--- config.mk ---
export PLATFORM = ihp-sg13g2
export DESIGN_NAME = pe_rs_v2_flat
export DESIGN_NICKNAME = d
export VERILOG_FILES = /design/src/rtl/pe_rs_v2_if.sv /design/src/rtl/pe_rs_v2.sv /design/src/flat_wrapper.sv
export SDC_FILE = /design/constraint.sdc
export NUM_CORES = 2
export LEC_CHECK = 0
export BUFFER_PORTS_ARGS = -buffer_cell sg13g2_buf_2
export CAP_MARGIN = 20
export CORE_MARGIN = 20
export CORE_UTILIZATION = 55
export CTS_CLUSTER_SIZE = 4
export DETAILED_ROUTE_END_ITERATION = 8
export GPL_TIMING_DRIVEN = 0
export PLACE_DENSITY = 0.75
export SYNTH_ARGS = -nofsm -noshare
export SYNTH_HDL_FRONTEND = slang
export SYNTH_SLANG_ARGS = --single-unit
--- constraint.sdc ---
create_clock -name clk -period 6.3 [get_ports clk]
set_input_delay 1.26 -clock clk [delete_from_list [all_inputs] [get_ports clk]]
set_output_delay 1.26 -clock clk [all_outputs]
set_load 0.02 [all_outputs]
--- src/rtl/pe_rs_v2_if.sv ---
// Stream and control bundle between the PE array fabric and one pe_rs_v2.
// The master side is the GLB/NoC (or a testbench); the slave side is the PE.
interface pe_rs_v2_if #(
    parameter int DATA_W = 32,
    parameter int PSUM_W = 32
);
    logic              PE_en;
    logic [14:0]       i_config;
    logic [DATA_W-1:0] ifmap;
    logic [DATA_W-1:0] filter;
    logic [PSUM_W-1:0] ipsum;
    logic              ifmap_valid;
    logic              filter_valid;
    logic              ipsum_valid;
    logic              ifmap_ready;
    logic              filter_ready;
    logic              ipsum_ready;
    logic [PSUM_W-1:0] opsum;
    logic              opsum_valid;
    logic              opsum_ready;
    logic              done;
    logic              cfg_err;

    modport master (
        output PE_en, i_config, ifmap, filter, ipsum,
        output ifmap_valid, filter_valid, ipsum_valid, opsum_ready,
        input  ifmap_ready, filter_ready, ipsum_ready,
        input  opsum, opsum_valid, done, cfg_err
    );

    modport slave (
        input  PE_en, i_config, ifmap, filter, ipsum,
        input  ifmap_valid, filter_valid, ipsum_valid, opsum_ready,
        output ifmap_ready, filter_ready, ipsum_ready,
        output opsum, opsum_valid, done, cfg_err
    );
endinterface

--- src/rtl/pe_rs_v2.sv ---
// Row-stationary processing element: keeps a filter row resident, slides an
// ifmap window across it one output column at a time and accumulates p (or q
// in depthwise mode) partial sums per column with one MAC per cycle.
module pe_rs_v2 #(
    parameter int ELEM_W       = 8,
    parameter int LANES        = 4,
    parameter int PSUM_W       = 32,
    parameter int IFMAP_DEPTH  = 12,
    parameter int FILTER_DEPTH = 48,
    parameter int PSUM_DEPTH   = 4,
    parameter int IFMAP_ZP     = 128
) (
    input  logic        clk,
    input  logic        rst_n,
    pe_rs_v2_if.slave   bus
);
    localparam int FI_W = (FILTER_DEPTH > 1) ? $clog2(FILTER_DEPTH) : 1;
    localparam int II_W = (IFMAP_DEPTH > 1) ? $clog2(IFMAP_DEPTH) : 1;
    localparam int PI_W = (PSUM_DEPTH > 1) ? $clog2(PSUM_DEPTH) : 1;
    localparam logic [7:0] IFMAP_DEPTH_L  = 8'(IFMAP_DEPTH);
    localparam logic [7:0] FILTER_DEPTH_L = 8'(FILTER_DEPTH);
    localparam logic [7:0] PSUM_DEPTH_L   = 8'(PSUM_DEPTH);
    localparam logic [7:0] LANES_L        = 8'(LANES);
    localparam logic [ELEM_W-1:0] ZP      = ELEM_W'(IFMAP_ZP);

    typedef enum logic [2:0] {IDLE, LOAD_FILTER, LOAD_IFMAP, LOAD_IPSUM, MAC, DRAIN} state_t;

    // Raw config fields plus the sizes derived from them, kept together so the
    // legality check and the datapath read the same numbers.
    typedef struct packed {
        logic [2:0] q;
        logic [2:0] p;
        logic [2:0] rs;
        logic [4:0] f;
        logic       dw;
        logic       s2;
        logic       relu;
        logic [7:0] ne;     // window size q*rs
        logic [7:0] nf;     // filter words, also the MAC cycle count
        logic [2:0] np;     // psums per column
        logic [7:0] shift;  // ifmap entries retired between columns
    } cfg_t;

    function automatic cfg_t derive(input logic [14:0] raw);
        cfg_t c;
        c.q     = {1'b0, raw[1:0]} + 3'd1;
        c.f     = raw[6:2];
        c.p     = {1'b0, raw[8:7]} + 3'd1;
        c.rs    = {1'b0, raw[11:10]} + 3'd1;
        c.dw    = raw[12];
        c.s2    = raw[13];
        c.relu  = raw[14];
        c.ne    = 8'(c.q) * 8'(c.rs);
        c.nf    = c.dw ? c.ne : 8'(c.p) * c.ne;
        c.np    = c.dw ? c.q : c.p;
        c.shift = c.s2 ? {4'd0, c.q, 1'b0} : 8'(c.q);
        return c;
    endfunction

    function automatic logic cfg_legal(input cfg_t c);
        return (c.ne <= IFMAP_DEPTH_L) && (c.nf <= FILTER_DEPTH_L) &&
               (8'(c.np) <= PSUM_DEPTH_L) && (8'(c.q) <= LANES_L) &&
               (c.shift <= c.ne);
    endfunction

    state_t state_q, state_n;
    cfg_t   cfg_q;
    cfg_t   new_cfg;
    logic   new_ok;

    logic signed [ELEM_W-1:0] filter_spad [FILTER_DEPTH];
    logic signed [ELEM_W-1:0] ifmap_spad  [IFMAP_DEPTH];
    logic        [PSUM_W-1:0] psum_spad   [PSUM_DEPTH];

    logic [7:0] fptr_q, iptr_q, mcnt_q, jcnt_q;
    logic [2:0] pidx_q, kcnt_q, lcnt_q;
    logic [4:0] col_q;

    logic filter_ready_q, ifmap_ready_q, ipsum_ready_q, opsum_valid_q, done_q, cfg_err_q;
    logic f_xfer, i_xfer, p_xfer, o_xfer;
    logic pidx_last, last_col;

    logic signed [ELEM_W-1:0]   mac_f, mac_i, mac_fg, mac_ig;
    logic signed [2*ELEM_W-1:0] prod;
    logic        [PSUM_W-1:0]   prod_ext;
    logic                       mac_skip;
    logic        [2:0]          mac_pidx;
    logic        [PSUM_W-1:0]   drain_val;

    assign new_cfg   = derive(bus.i_config);
    assign new_ok    = cfg_legal(new_cfg);
    assign f_xfer    = bus.filter_valid && filter_ready_q;
    assign i_xfer    = bus.ifmap_valid && ifmap_ready_q;
    assign p_xfer    = bus.ipsum_valid && ipsum_ready_q;
    assign o_xfer    = opsum_valid_q && bus.opsum_ready;
    assign pidx_last = (pidx_q == cfg_q.np - 3'd1);
    assign last_col  = (col_q == cfg_q.f);

    // Next-state decode for the load / MAC / drain sequence.
    always_comb begin
        // NOTE: every variable written here gets a default first; a path that
        // leaves one unassigned would infer a latch.
        state_n = state_q;
        case (state_q)
            IDLE:        if (bus.PE_en && new_ok) state_n = LOAD_FILTER;
            LOAD_FILTER: if (f_xfer && (fptr_q + 8'(cfg_q.q) == cfg_q.nf)) state_n = LOAD_IFMAP;
            LOAD_IFMAP:  if (i_xfer && (iptr_q + 8'(cfg_q.q) == cfg_q.ne)) state_n = LOAD_IPSUM;
            LOAD_IPSUM:  if (p_xfer && pidx_last) state_n = MAC;
            MAC:         if (mcnt_q == cfg_q.nf - 8'd1) state_n = DRAIN;
            DRAIN:       if (o_xfer && pidx_last) state_n = last_col ? IDLE : LOAD_IFMAP;
            default:     state_n = IDLE;
        endcase
    end

    // State register and registered handshake/status outputs decoded from the next state.
    always_ff @(posedge clk or negedge rst_n) begin
        if (!rst_n) begin
            state_q        <= IDLE;
            filter_ready_q <= 1'b0;
            ifmap_ready_q  <= 1'b0;
            ipsum_ready_q  <= 1'b0;
            opsum_valid_q  <= 1'b0;
            done_q         <= 1'b0;
            cfg_err_q      <= 1'b0;
        end else begin
            state_q        <= state_n;
            filter_ready_q <= (state_n == LOAD_FILTER);
            ifmap_ready_q  <= (state_n == LOAD_IFMAP);
            ipsum_ready_q  <= (state_n == LOAD_IPSUM);
            opsum_valid_q  <= (state_n == DRAIN);
            done_q         <= (state_q == DRAIN) && (state_n == IDLE);
            if (state_q == IDLE && bus.PE_en) cfg_err_q <= !new_ok;
        end
    end

    // MAC operand fetch with zero-skip gating of the multiplier inputs.
    always_comb begin
        mac_f    = filter_spad[FI_W'(mcnt_q)];
        mac_i    = ifmap_spad[II_W'(jcnt_q)];
        mac_skip = (mac_f == '0) || (mac_i == '0);
        mac_fg   = mac_skip ? '0 : mac_f;
        mac_ig   = mac_skip ? '0 : mac_i;
        prod     = mac_fg * mac_ig;
        prod_ext = {{(PSUM_W-2*ELEM_W){prod[2*ELEM_W-1]}}, prod};
        mac_pidx = cfg_q.dw ? lcnt_q : kcnt_q;
    end

    // Datapath: config capture, spad writes, MAC accumulation and window slide.
    always_ff @(posedge clk or negedge rst_n) begin
        if (!rst_n) begin
            cfg_q  <= '0;
            fptr_q <= '0;
            iptr_q <= '0;
            mcnt_q <= '0;
            jcnt_q <= '0;
            pidx_q <= '0;
            kcnt_q <= '0;
            lcnt_q <= '0;
            col_q  <= '0;
            // NOTE: the spads are small register files, so they are cleared by
            // the async reset like any other state rather than left as RAM.
            for (int i = 0; i < FILTER_DEPTH; i++) filter_spad[FI_W'(i)] <= '0;
            for (int i = 0; i < IFMAP_DEPTH; i++)  ifmap_spad[II_W'(i)]  <= '0;
            for (int i = 0; i < PSUM_DEPTH; i++)   psum_spad[PI_W'(i)]   <= '0;
        end else begin
            case (state_q)
                IDLE: begin
                    if (bus.PE_en && new_ok) begin
                        cfg_q  <= new_cfg;
                        fptr_q <= '0;
                        iptr_q <= '0;
                        pidx_q <= '0;
                        col_q  <= '0;
                    end
                end
                LOAD_FILTER: begin
                    if (f_xfer) begin
                        for (int l = 0; l < LANES; l++)
                            if (l < int'(cfg_q.q) && int'(fptr_q) + l < FILTER_DEPTH)
                                filter_spad[FI_W'(int'(fptr_q) + l)] <= bus.filter[l*ELEM_W +: ELEM_W];
                        fptr_q <= fptr_q + 8'(cfg_q.q);
                    end
                end
                LOAD_IFMAP: begin
                    if (i_xfer) begin
                        for (int l = 0; l < LANES; l++)
                            if (l < int'(cfg_q.q) && int'(iptr_q) + l < IFMAP_DEPTH)
                                ifmap_spad[II_W'(int'(iptr_q) + l)] <= bus.ifmap[l*ELEM_W +: ELEM_W] ^ ZP;
                        iptr_q <= iptr_q + 8'(cfg_q.q);
                    end
                end
                LOAD_IPSUM: begin
                    if (p_xfer) begin
                        psum_spad[PI_W'(pidx_q)] <= bus.ipsum;
                        if (pidx_last) begin
                            pidx_q <= '0;
                            mcnt_q <= '0;
                            jcnt_q <= '0;
                            kcnt_q <= '0;
                            lcnt_q <= '0;
                        end else begin
                            pidx_q <= pidx_q + 3'd1;
                        end
                    end
                end
                MAC: begin
                    if (!mac_skip)
                        psum_spad[PI_W'(mac_pidx)] <= psum_spad[PI_W'(mac_pidx)] + prod_ext;
                    mcnt_q <= mcnt_q + 8'd1;
                    if (jcnt_q == cfg_q.ne - 8'd1) begin
                        jcnt_q <= '0;
                        kcnt_q <= kcnt_q + 3'd1;
                    end else begin
                        jcnt_q <= jcnt_q + 8'd1;
                    end
                    lcnt_q <= (lcnt_q == cfg_q.q - 3'd1) ? 3'd0 : lcnt_q + 3'd1;
                end
                DRAIN: begin
                    if (o_xfer) begin
                        if (pidx_last) begin
                            pidx_q <= '0;
                            if (!last_col) begin
                                col_q  <= col_q + 5'd1;
                                iptr_q <= iptr_q - cfg_q.shift;
                                for (int i = 0; i < IFMAP_DEPTH; i++)
                                    ifmap_spad[II_W'(i)] <= (i + int'(cfg_q.shift) < IFMAP_DEPTH) ?
                                        ifmap_spad[II_W'(i + int'(cfg_q.shift))] : '0;
                            end
                        end else begin
                            pidx_q <= pidx_q + 3'd1;
                        end
                    end
                end
                default: ;
            endcase
        end
    end

    // Drained value with optional ReLU; forced to zero whenever no opsum is offered.
    always_comb begin
        drain_val = psum_spad[PI_W'(pidx_q)];
        if (cfg_q.relu && drain_val[PSUM_W-1]) drain_val = '0;
    end

    assign bus.filter_ready = filter_ready_q;
    assign bus.ifmap_ready  = ifmap_ready_q;
    assign bus.ipsum_ready  = ipsum_ready_q;
    assign bus.opsum_valid  = opsum_valid_q;
    assign bus.opsum        = opsum_valid_q ? drain_val : '0;
    assign bus.done         = done_q;
    assign bus.cfg_err      = cfg_err_q;
endmodule

--- src/flat_wrapper.sv ---
// flat-port wrapper written by rule: the top's interface ports become plain ports
module pe_rs_v2_flat 
#(
    parameter int ELEM_W       = 8,
    parameter int LANES        = 4,
    parameter int PSUM_W       = 32,
    parameter int IFMAP_DEPTH  = 12,
    parameter int FILTER_DEPTH = 48,
    parameter int PSUM_DEPTH   = 4,
    parameter int IFMAP_ZP     = 128
)
  (clk, rst_n, bus_PE_en, bus_i_config, bus_ifmap, bus_filter, bus_ipsum, bus_ifmap_valid, bus_filter_valid, bus_ipsum_valid, bus_opsum_ready, bus_ifmap_ready, bus_filter_ready, bus_ipsum_ready, bus_opsum, bus_opsum_valid, bus_done, bus_cfg_err);
  pe_rs_v2_if #(.PSUM_W(PSUM_W)) bus_i ();
  input  logic clk;
  input  logic rst_n;
  input wire logic [$bits(bus_i.PE_en)-1:0] bus_PE_en;
  input wire logic [$bits(bus_i.i_config)-1:0] bus_i_config;
  input wire logic [$bits(bus_i.ifmap)-1:0] bus_ifmap;
  input wire logic [$bits(bus_i.filter)-1:0] bus_filter;
  input wire logic [$bits(bus_i.ipsum)-1:0] bus_ipsum;
  input wire logic [$bits(bus_i.ifmap_valid)-1:0] bus_ifmap_valid;
  input wire logic [$bits(bus_i.filter_valid)-1:0] bus_filter_valid;
  input wire logic [$bits(bus_i.ipsum_valid)-1:0] bus_ipsum_valid;
  input wire logic [$bits(bus_i.opsum_ready)-1:0] bus_opsum_ready;
  output wire logic [$bits(bus_i.ifmap_ready)-1:0] bus_ifmap_ready;
  output wire logic [$bits(bus_i.filter_ready)-1:0] bus_filter_ready;
  output wire logic [$bits(bus_i.ipsum_ready)-1:0] bus_ipsum_ready;
  output wire logic [$bits(bus_i.opsum)-1:0] bus_opsum;
  output wire logic [$bits(bus_i.opsum_valid)-1:0] bus_opsum_valid;
  output wire logic [$bits(bus_i.done)-1:0] bus_done;
  output wire logic [$bits(bus_i.cfg_err)-1:0] bus_cfg_err;
  assign bus_i.PE_en = bus_PE_en;
  assign bus_i.i_config = bus_i_config;
  assign bus_i.ifmap = bus_ifmap;
  assign bus_i.filter = bus_filter;
  assign bus_i.ipsum = bus_ipsum;
  assign bus_i.ifmap_valid = bus_ifmap_valid;
  assign bus_i.filter_valid = bus_filter_valid;
  assign bus_i.ipsum_valid = bus_ipsum_valid;
  assign bus_i.opsum_ready = bus_opsum_ready;
  assign bus_ifmap_ready = bus_i.ifmap_ready;
  assign bus_filter_ready = bus_i.filter_ready;
  assign bus_ipsum_ready = bus_i.ipsum_ready;
  assign bus_opsum = bus_i.opsum;
  assign bus_opsum_valid = bus_i.opsum_valid;
  assign bus_done = bus_i.done;
  assign bus_cfg_err = bus_i.cfg_err;
  pe_rs_v2 #(.ELEM_W(ELEM_W), .LANES(LANES), .PSUM_W(PSUM_W), .IFMAP_DEPTH(IFMAP_DEPTH), .FILTER_DEPTH(FILTER_DEPTH), .PSUM_DEPTH(PSUM_DEPTH), .IFMAP_ZP(IFMAP_ZP)) u_core (.clk(clk), .rst_n(rst_n), .bus(bus_i));
endmodule
# --- Word-level counts from Yosys, hierarchy flattened ---
# Index checks and enable logic that the tools add are counted.
word_totals:
  register_bits: 698
  inputBits: 118
  output_inout_bits: 38
  elab_cells: 431
classes:
  n_addsub: 30
  mul: 3
  magnitude_cmp: 55
  n_eq_ne: 26
  muxes: 147
  bitwise_logic: 24
  n_reduce_logical: 59
ops:
  columns: ["op", "count"]
  rows:
  - ["384-bit two-way mux", 10]
  - ["384-bit bitwise mux", 4]
  - ["96-bit two-way mux", 11]
  - ["96-bit bitwise mux", 4]
  - ["8-bit two-way mux", 48]
  - ["32-bit by 5-bit less-than comparator with 1-bit output, second input constant", 10]
  - ["8-bit binary-select mux with 4-bit select", 9]
  - ["128-bit bitwise mux", 2]
  - ["128-bit two-way mux", 2]
  - ["32-bit two-way mux", 8]
  - ["128-bit case mux with 2 select lines", 1]
  - ["8-bit demux with 6-bit select", 4]
  - ["64-bit two-way mux", 3]
  - ["32-bit binary-select mux with 2-bit select", 2]
  - ["32-bit demux with 2-bit select", 2]
  - ["8-bit demux with 4-bit select", 4]
  - ["64-bit case mux with 2 select lines", 1]
  - ["32-bit by 7-bit less-than comparator with 1-bit output, second input constant", 3]
  - ["4-bit by 5-bit >= comparator with 1-bit output, second input constant", 12]
  - ["8-bit binary-select mux with 6-bit select", 1]
  - ["4-bit NOT", 12]
  - ["8-bit case mux with 2 select lines", 3]
  - ["3-bit two-way mux", 15]
  - ["3-bit by 8-bit adder with 9-bit output, first input constant", 4]
  - ["other kinds (66)", 169]

# --- Longest topological paths before layout ---
depth:
  depth_word: 21
  mapped_depth: 39
  ltp_nobuf: 26

# --- Worst setup path after synthesis ---
# Ideal clock, no wire load.
synth_path:
  path_kind: "reg2reg"
  from: "reg u_core.mcnt_q[2]"
  to: "reg u_core.psum_spad[63] in the netlist's numbering"
  setup_ps: 122
  t_arrival_ps: 4316
  t_required_ps: 6178
  path_slack_ps: 1862
  path_stages_with_launch: 38
  n_path_buf: 11
  synth_period_minus_slack_ps: 4438
  cell_sequence: "dfrbpq_1 > buf_8 > buf_16 > buf_8 > mux4_1 > mux2_1 > a22oi_1 > and3_2 > buf_4 > nor2_1 > buf_2 > nor3_1 > buf_2 > a221oi_1 > xor2_1 > xor2_1 > and3_1 > buf_1 > [2 not listed] > buf_1 > xnor2_1 > buf_2 > nor2_1 > o21ai_1 > nand4_1 > and2_1 > o21ai_1 > a221oi_1 > o21ai_1 > a21oi_2 > buf_8 > nand3b_1 > buf_8 > o21ai_1 > xnor2_1 > o21ai_1 > mux2_1"
synth_via:
  elab_chain_cells: 12
  elab_cells_between_ends: 15
  cone_classes: "add/sub: 1; mul: 1; eq/ne: 1; mux: 8; bitwise: 1; reduce/logical: 3"
synth_rtl:
  columns: ["item", "line_no", "text"]
  rows:
  - ["from (decl)", "pe_rs_v2.sv:75", "logic [7:0] fptr_q, iptr_q, mcnt_q, jcnt_q;"]
  - ["from (signal assigned)", "pe_rs_v2.sv:209", "mcnt_q <= mcnt_q + 8'd1;"]
  - ["6-bit NOT with 7-bit output (not written as such) *", "pe_rs_v2.sv:138", "mac_f = filter_spad[FI_W'(mcnt_q)];"]
  - ["8-bit binary-select mux with 6-bit select *", "pe_rs_v2.sv:138", null]
  - ["8-bit two-way mux (not written as such) * (2 in series)", "pe_rs_v2.sv:138", null]
  - ["8-bit logical NOT", "pe_rs_v2.sv:140", "mac_skip = (mac_f == '0) || (mac_i == '0);"]
  - ["1-bit logical OR", "pe_rs_v2.sv:140", null]
  - ["8-bit two-way mux (on tied branches)", "pe_rs_v2.sv:141, pe_rs_v2.sv:142", null]
  - ["8-bit by 8-bit multiplier with 16-bit output", "pe_rs_v2.sv:143", "prod = mac_fg * mac_ig;"]
  - ["32-bit adder", "pe_rs_v2.sv:208", "psum_spad[PI_W'(mac_pidx)] <= psum_spad[PI_W'(mac_pidx)] + prod_ext;"]
  - ["128-bit bitwise mux", "pe_rs_v2.sv:208", null]
  - ["128-bit two-way mux", "pe_rs_v2.sv:207", "if (!mac_skip)"]
  - ["128-bit case mux with 2 select lines", "pe_rs_v2.sv:166", "case (state_q)"]
  - ["to (signal, indexed assignment)", "pe_rs_v2.sv:194", "psum_spad[PI_W'(pidx_q)] <= bus.ipsum;"]
  - ["to (signal, indexed assignment)", "pe_rs_v2.sv:208", null]
  - ["to (decl)", "pe_rs_v2.sv:73", "logic [PSUM_W-1:0] psum_spad [PSUM_DEPTH];"]
# Every way passes the cells marked *; elsewhere a longest branch is shown, timed or not. The select of a mux whose other input is x is not followed.
# A chain may end at the register's enable or synchronous reset.

# --- Worst setup path in the final report ---
layout_path:
  from: "reg u_core.mcnt_q[0]"
  to: "reg u_core.psum_spad[21] in the netlist's numbering"
# Same word-level chain as after synthesis.

==> results.yml <==
status:
  status: "complete, but fails checks"
  violations: "max-fanout violations"
logic_synthesis:
  synth_xor_area_share_pct: 3.57
  muxShareOfSynthArea_pct: 10.5
  synth_area_leaders: "dfrbpq_1 32%, a22oi_1 9.1%, buf_1 7.8%, o21ai_1 5.9%, mux4_1 5.6%"
  yosys.area.top_type_share_pct: 32.0
  synth_simple_gate_area_share_pct: 17.8
  synthFlopType: "dfrbpq_1"
  synth_comb_area_leader: "compound AO/OA/AOI/OAI gates"
  ys_warn_count: 6
  ys_seq_area_share_pct: 32.0
  synth_common_cells: "873 x buf_1, 682 x a22oi_1, 531 x dfrbpq_1, 525 x o21ai_1, 471 x nand2_1"
  synth_compound_area_share_pct: 26.0
  synth_cells: 5874
  ys_seq_elements: 531
  yosys.cell_types.count: 39
  syn_avg_cell_area_um2: 13.9
  synth_top_cell_by_area: "dfrbpq_1"
  synth_most_common_cell: "buf_1"
  syn-cell-area_um2: 81400
sta:
  clock.fmax_ghz: 0.164
  post-route-min-period_ns: 6.08
  slew_violations: 0
  finalSetupViolations: 0
  hold_viol_final: 0
  period_share_pct: 96.5
  finalSetupTns_ns: 0
  relSlewSlack_pct: 73.5
  drv_fanout: 1
  clock_skew_ns: 0.0388
  tightest_slew_ns: 0.666
routing:
  dr_wl_metal4_mm: 47.5
  routedWlPerCell_um: 41.7
  post-route-drc-count: 0
  wl_mm: 284
  dr.pass1.iters: 6
  via_per_inst: 7.90
  wl_metal3_mm: 118
  postRouteAntennaNets: 0
  via_count: 53800
  wl_metal2_mm: 104
  dr.first_iter.drc_count: 7046
finish:
  layout-drive-gt1-share_pct: 6.03
  fin_area_um2: 95600
  fin_nets: 6925
  area_growth_pct: 17.5
  fillCellCount: 7359
  diodes: 0
setup_path:
  rrSetupSlack_ns: 0.22
  critPathRequiredTime_ns: 6.55
  max_stage_delay_ns: 0.31
  cp_slowest_cell: "mux4_1"
  critPathArrivalTime_ns: 6.33
  critPathMaxFanout: 8
  worstRegToRegCells: 40
  timing.rr.end: "u_core.psum_spad[21]"
  end_kind: "flop"
  regToRegStartpoint: "u_core.mcnt_q[0]"
  start_kind: "flop"
  path_class: "flop to flop"
min_path:
  holdPathStages: 2
  holdCritPathClass: "flop to flop"
  hold_end: "u_core.bus.cfg_err"
  hp-start: "u_core.bus.cfg_err"
power:
  power.leakage_uw: 3.81
  power_density_nw_per_um2: 209
  power.total_uw: 20000
  ir_worst_vdd_uv: 5430
floorplanning:
  core_um2: 147000
  taps: 0
  dieHeight_um: 425
  initial_utilization_pct: 55.5
  die_w_um: 425
  num_rows: 101
  ios: 156
  fp.dieArea_um2: 180000
clock_network:
  cts_buffer_depth: 4
  clk_pin_slew_ns: 0.02
  htree_num_levels: 5
  cts_tree: "done"
  root_buffer: "buf_16"
  cts.sinks: 531
  clock_latency_ns: 0.42
  cts_buffers: 182
global_routing:
  grt_usage_pct: 19.6
  grt_pass1_wl_mm: 399
  grt_max_degree: 17
  antenna_found_initial: 0
  grt_overflow: 0
  grt_pass1_vias: 49700
placement:
  placed_area_um2: 86600
  port_buffers: 53
  hpwl_mm: 221
  place_congestion: 0.681
flow_run:
  maxCapViolations: 0
==> power breakdown <==
part | switching [µW] | internal (µW)
Combinational | 5160 | 3540
Sequential | 170 | 5200
Clock | 1600 | 4300
==> kinds of logic after synthesis <==
| group | Yosys count |
|---|---|
| buf+inv | 1067 |
| xor+xnor | 200 |
| other cells | 1 |
| mux | 338 |
| compound gates | 2033 |
| flops | 531 |
| simple gates | 1704 |
==> stage by stage <==
step	hold slack (ns)	setup WS [ns]	cells	utilization [%]
after floorplan	0.262	1.86	5937	-
after global placement	0.274	-1.37	5990	56.1
after detailed placement	0.277	-1.02	6588	59.1
after CTS	0.283	0.0239	6791	65.0
after global routing	0.297	-0.0504	6811	65.2
final	0.285	0.218	6811	65.2
==> final cells by class <==
type | instances | area (µm²) | area share [%]
Timing Repair Buffer | 686 | 5270 | 5.51
Tie cell | 64 | 464 | 0.486
Buffer | 976 | 7820 | 8.18
Clock buffer | 187 | 8480 | 8.87
Sequential cell | 531 | 26000 | 27.2
Clock inverter | 1 | 5.44 | 0.00569
Multi-Input combinational cell | 4275 | 47100 | 49.2
Inverter | 91 | 506 | 0.529
==> critical path, delay by kind of cell, from the launching register on <==
family / cells / cell delay [ns]
AND/OR/NAND/NOR: 7 / 1.05
multiplexers: 2 / 0.56
AO/OA/AOI/OAI: 10 / 1.18
flip-flops: 1 / 0.19
buffers and inverters: 15 / 1.93
XOR/XNOR: 6 / 1.04
==> how the worst max path moves through the flow <==
stage | slack [ns] | startpoint | to | cells past startpoint
3_5_place_dp | -1.02 | u_core.mcnt_q[2] | u_core.psum_spad[49] | 40
6_report | 0.22 | u_core.mcnt_q[0] | u_core.psum_spad[21] | 40
5_1_grt | -0.05 | u_core.mcnt_q[0] | u_core.psum_spad[21] | 42
4_1_cts | 0.02 | u_core.mcnt_q[2] | u_core.psum_spad[21] | 40
2_1_floorplan | 1.86 | u_core.mcnt_q[2] | u_core.psum_spad[63] | 37
3_3_place_gp | -1.37 | rst_n | u_core.psum_spad[61] | 6
==> cell usage in the layout (no fill, tap or decap), drive strengths merged <==
cell type / instances
buf: 1849
a22oi: 682
dfrbpq: 531
o21ai: 525
nand2: 472
a21oi: 470
nor2: 428
a21o: 274
mux2: 219
xnor2: 147
nor2b: 123
mux4: 119
nand3: 117
nand2b: 114
and2: 107
nor3: 104
inv: 92
a221oi: 82
tiehi: 64
nor4: 64
xor2: 53
or2: 49
nand4: 40
and3: 26
nand3b: 20
or4: 16
or3: 16
and4: 8
==> sequential cells by signal, summed over array words and instances (netlist names), 8 cells and up <==
register            count
u_core.mcnt_q           8
u_core.iptr_q           8
u_core.filter_spad    256
u_core.cfg_q           29
u_core.fptr_q           8
u_core.ifmap_spad      64
u_core.psum_spad      128
u_core.jcnt_q           8
==> what timing repair did <==
item | in CTS | in global routing
gates resized for setup | 23 | 34
setup buffers | 15 | 20
hold buffers | 0 | 0
setup endpoints to repair | 68 | 68
gates cloned | 0 | 0
pin swaps | 14 | 24
==> metal layers <==
metal	vias up	track usage, %	share of wire, %
Metal3	5191	30.6	41
Metal1	23300	-	-
Metal5	-	2.39	5.1
Metal4	1079	5.80	17
Metal2	24300	41.0	37
(Power assumes the default switching activity.)
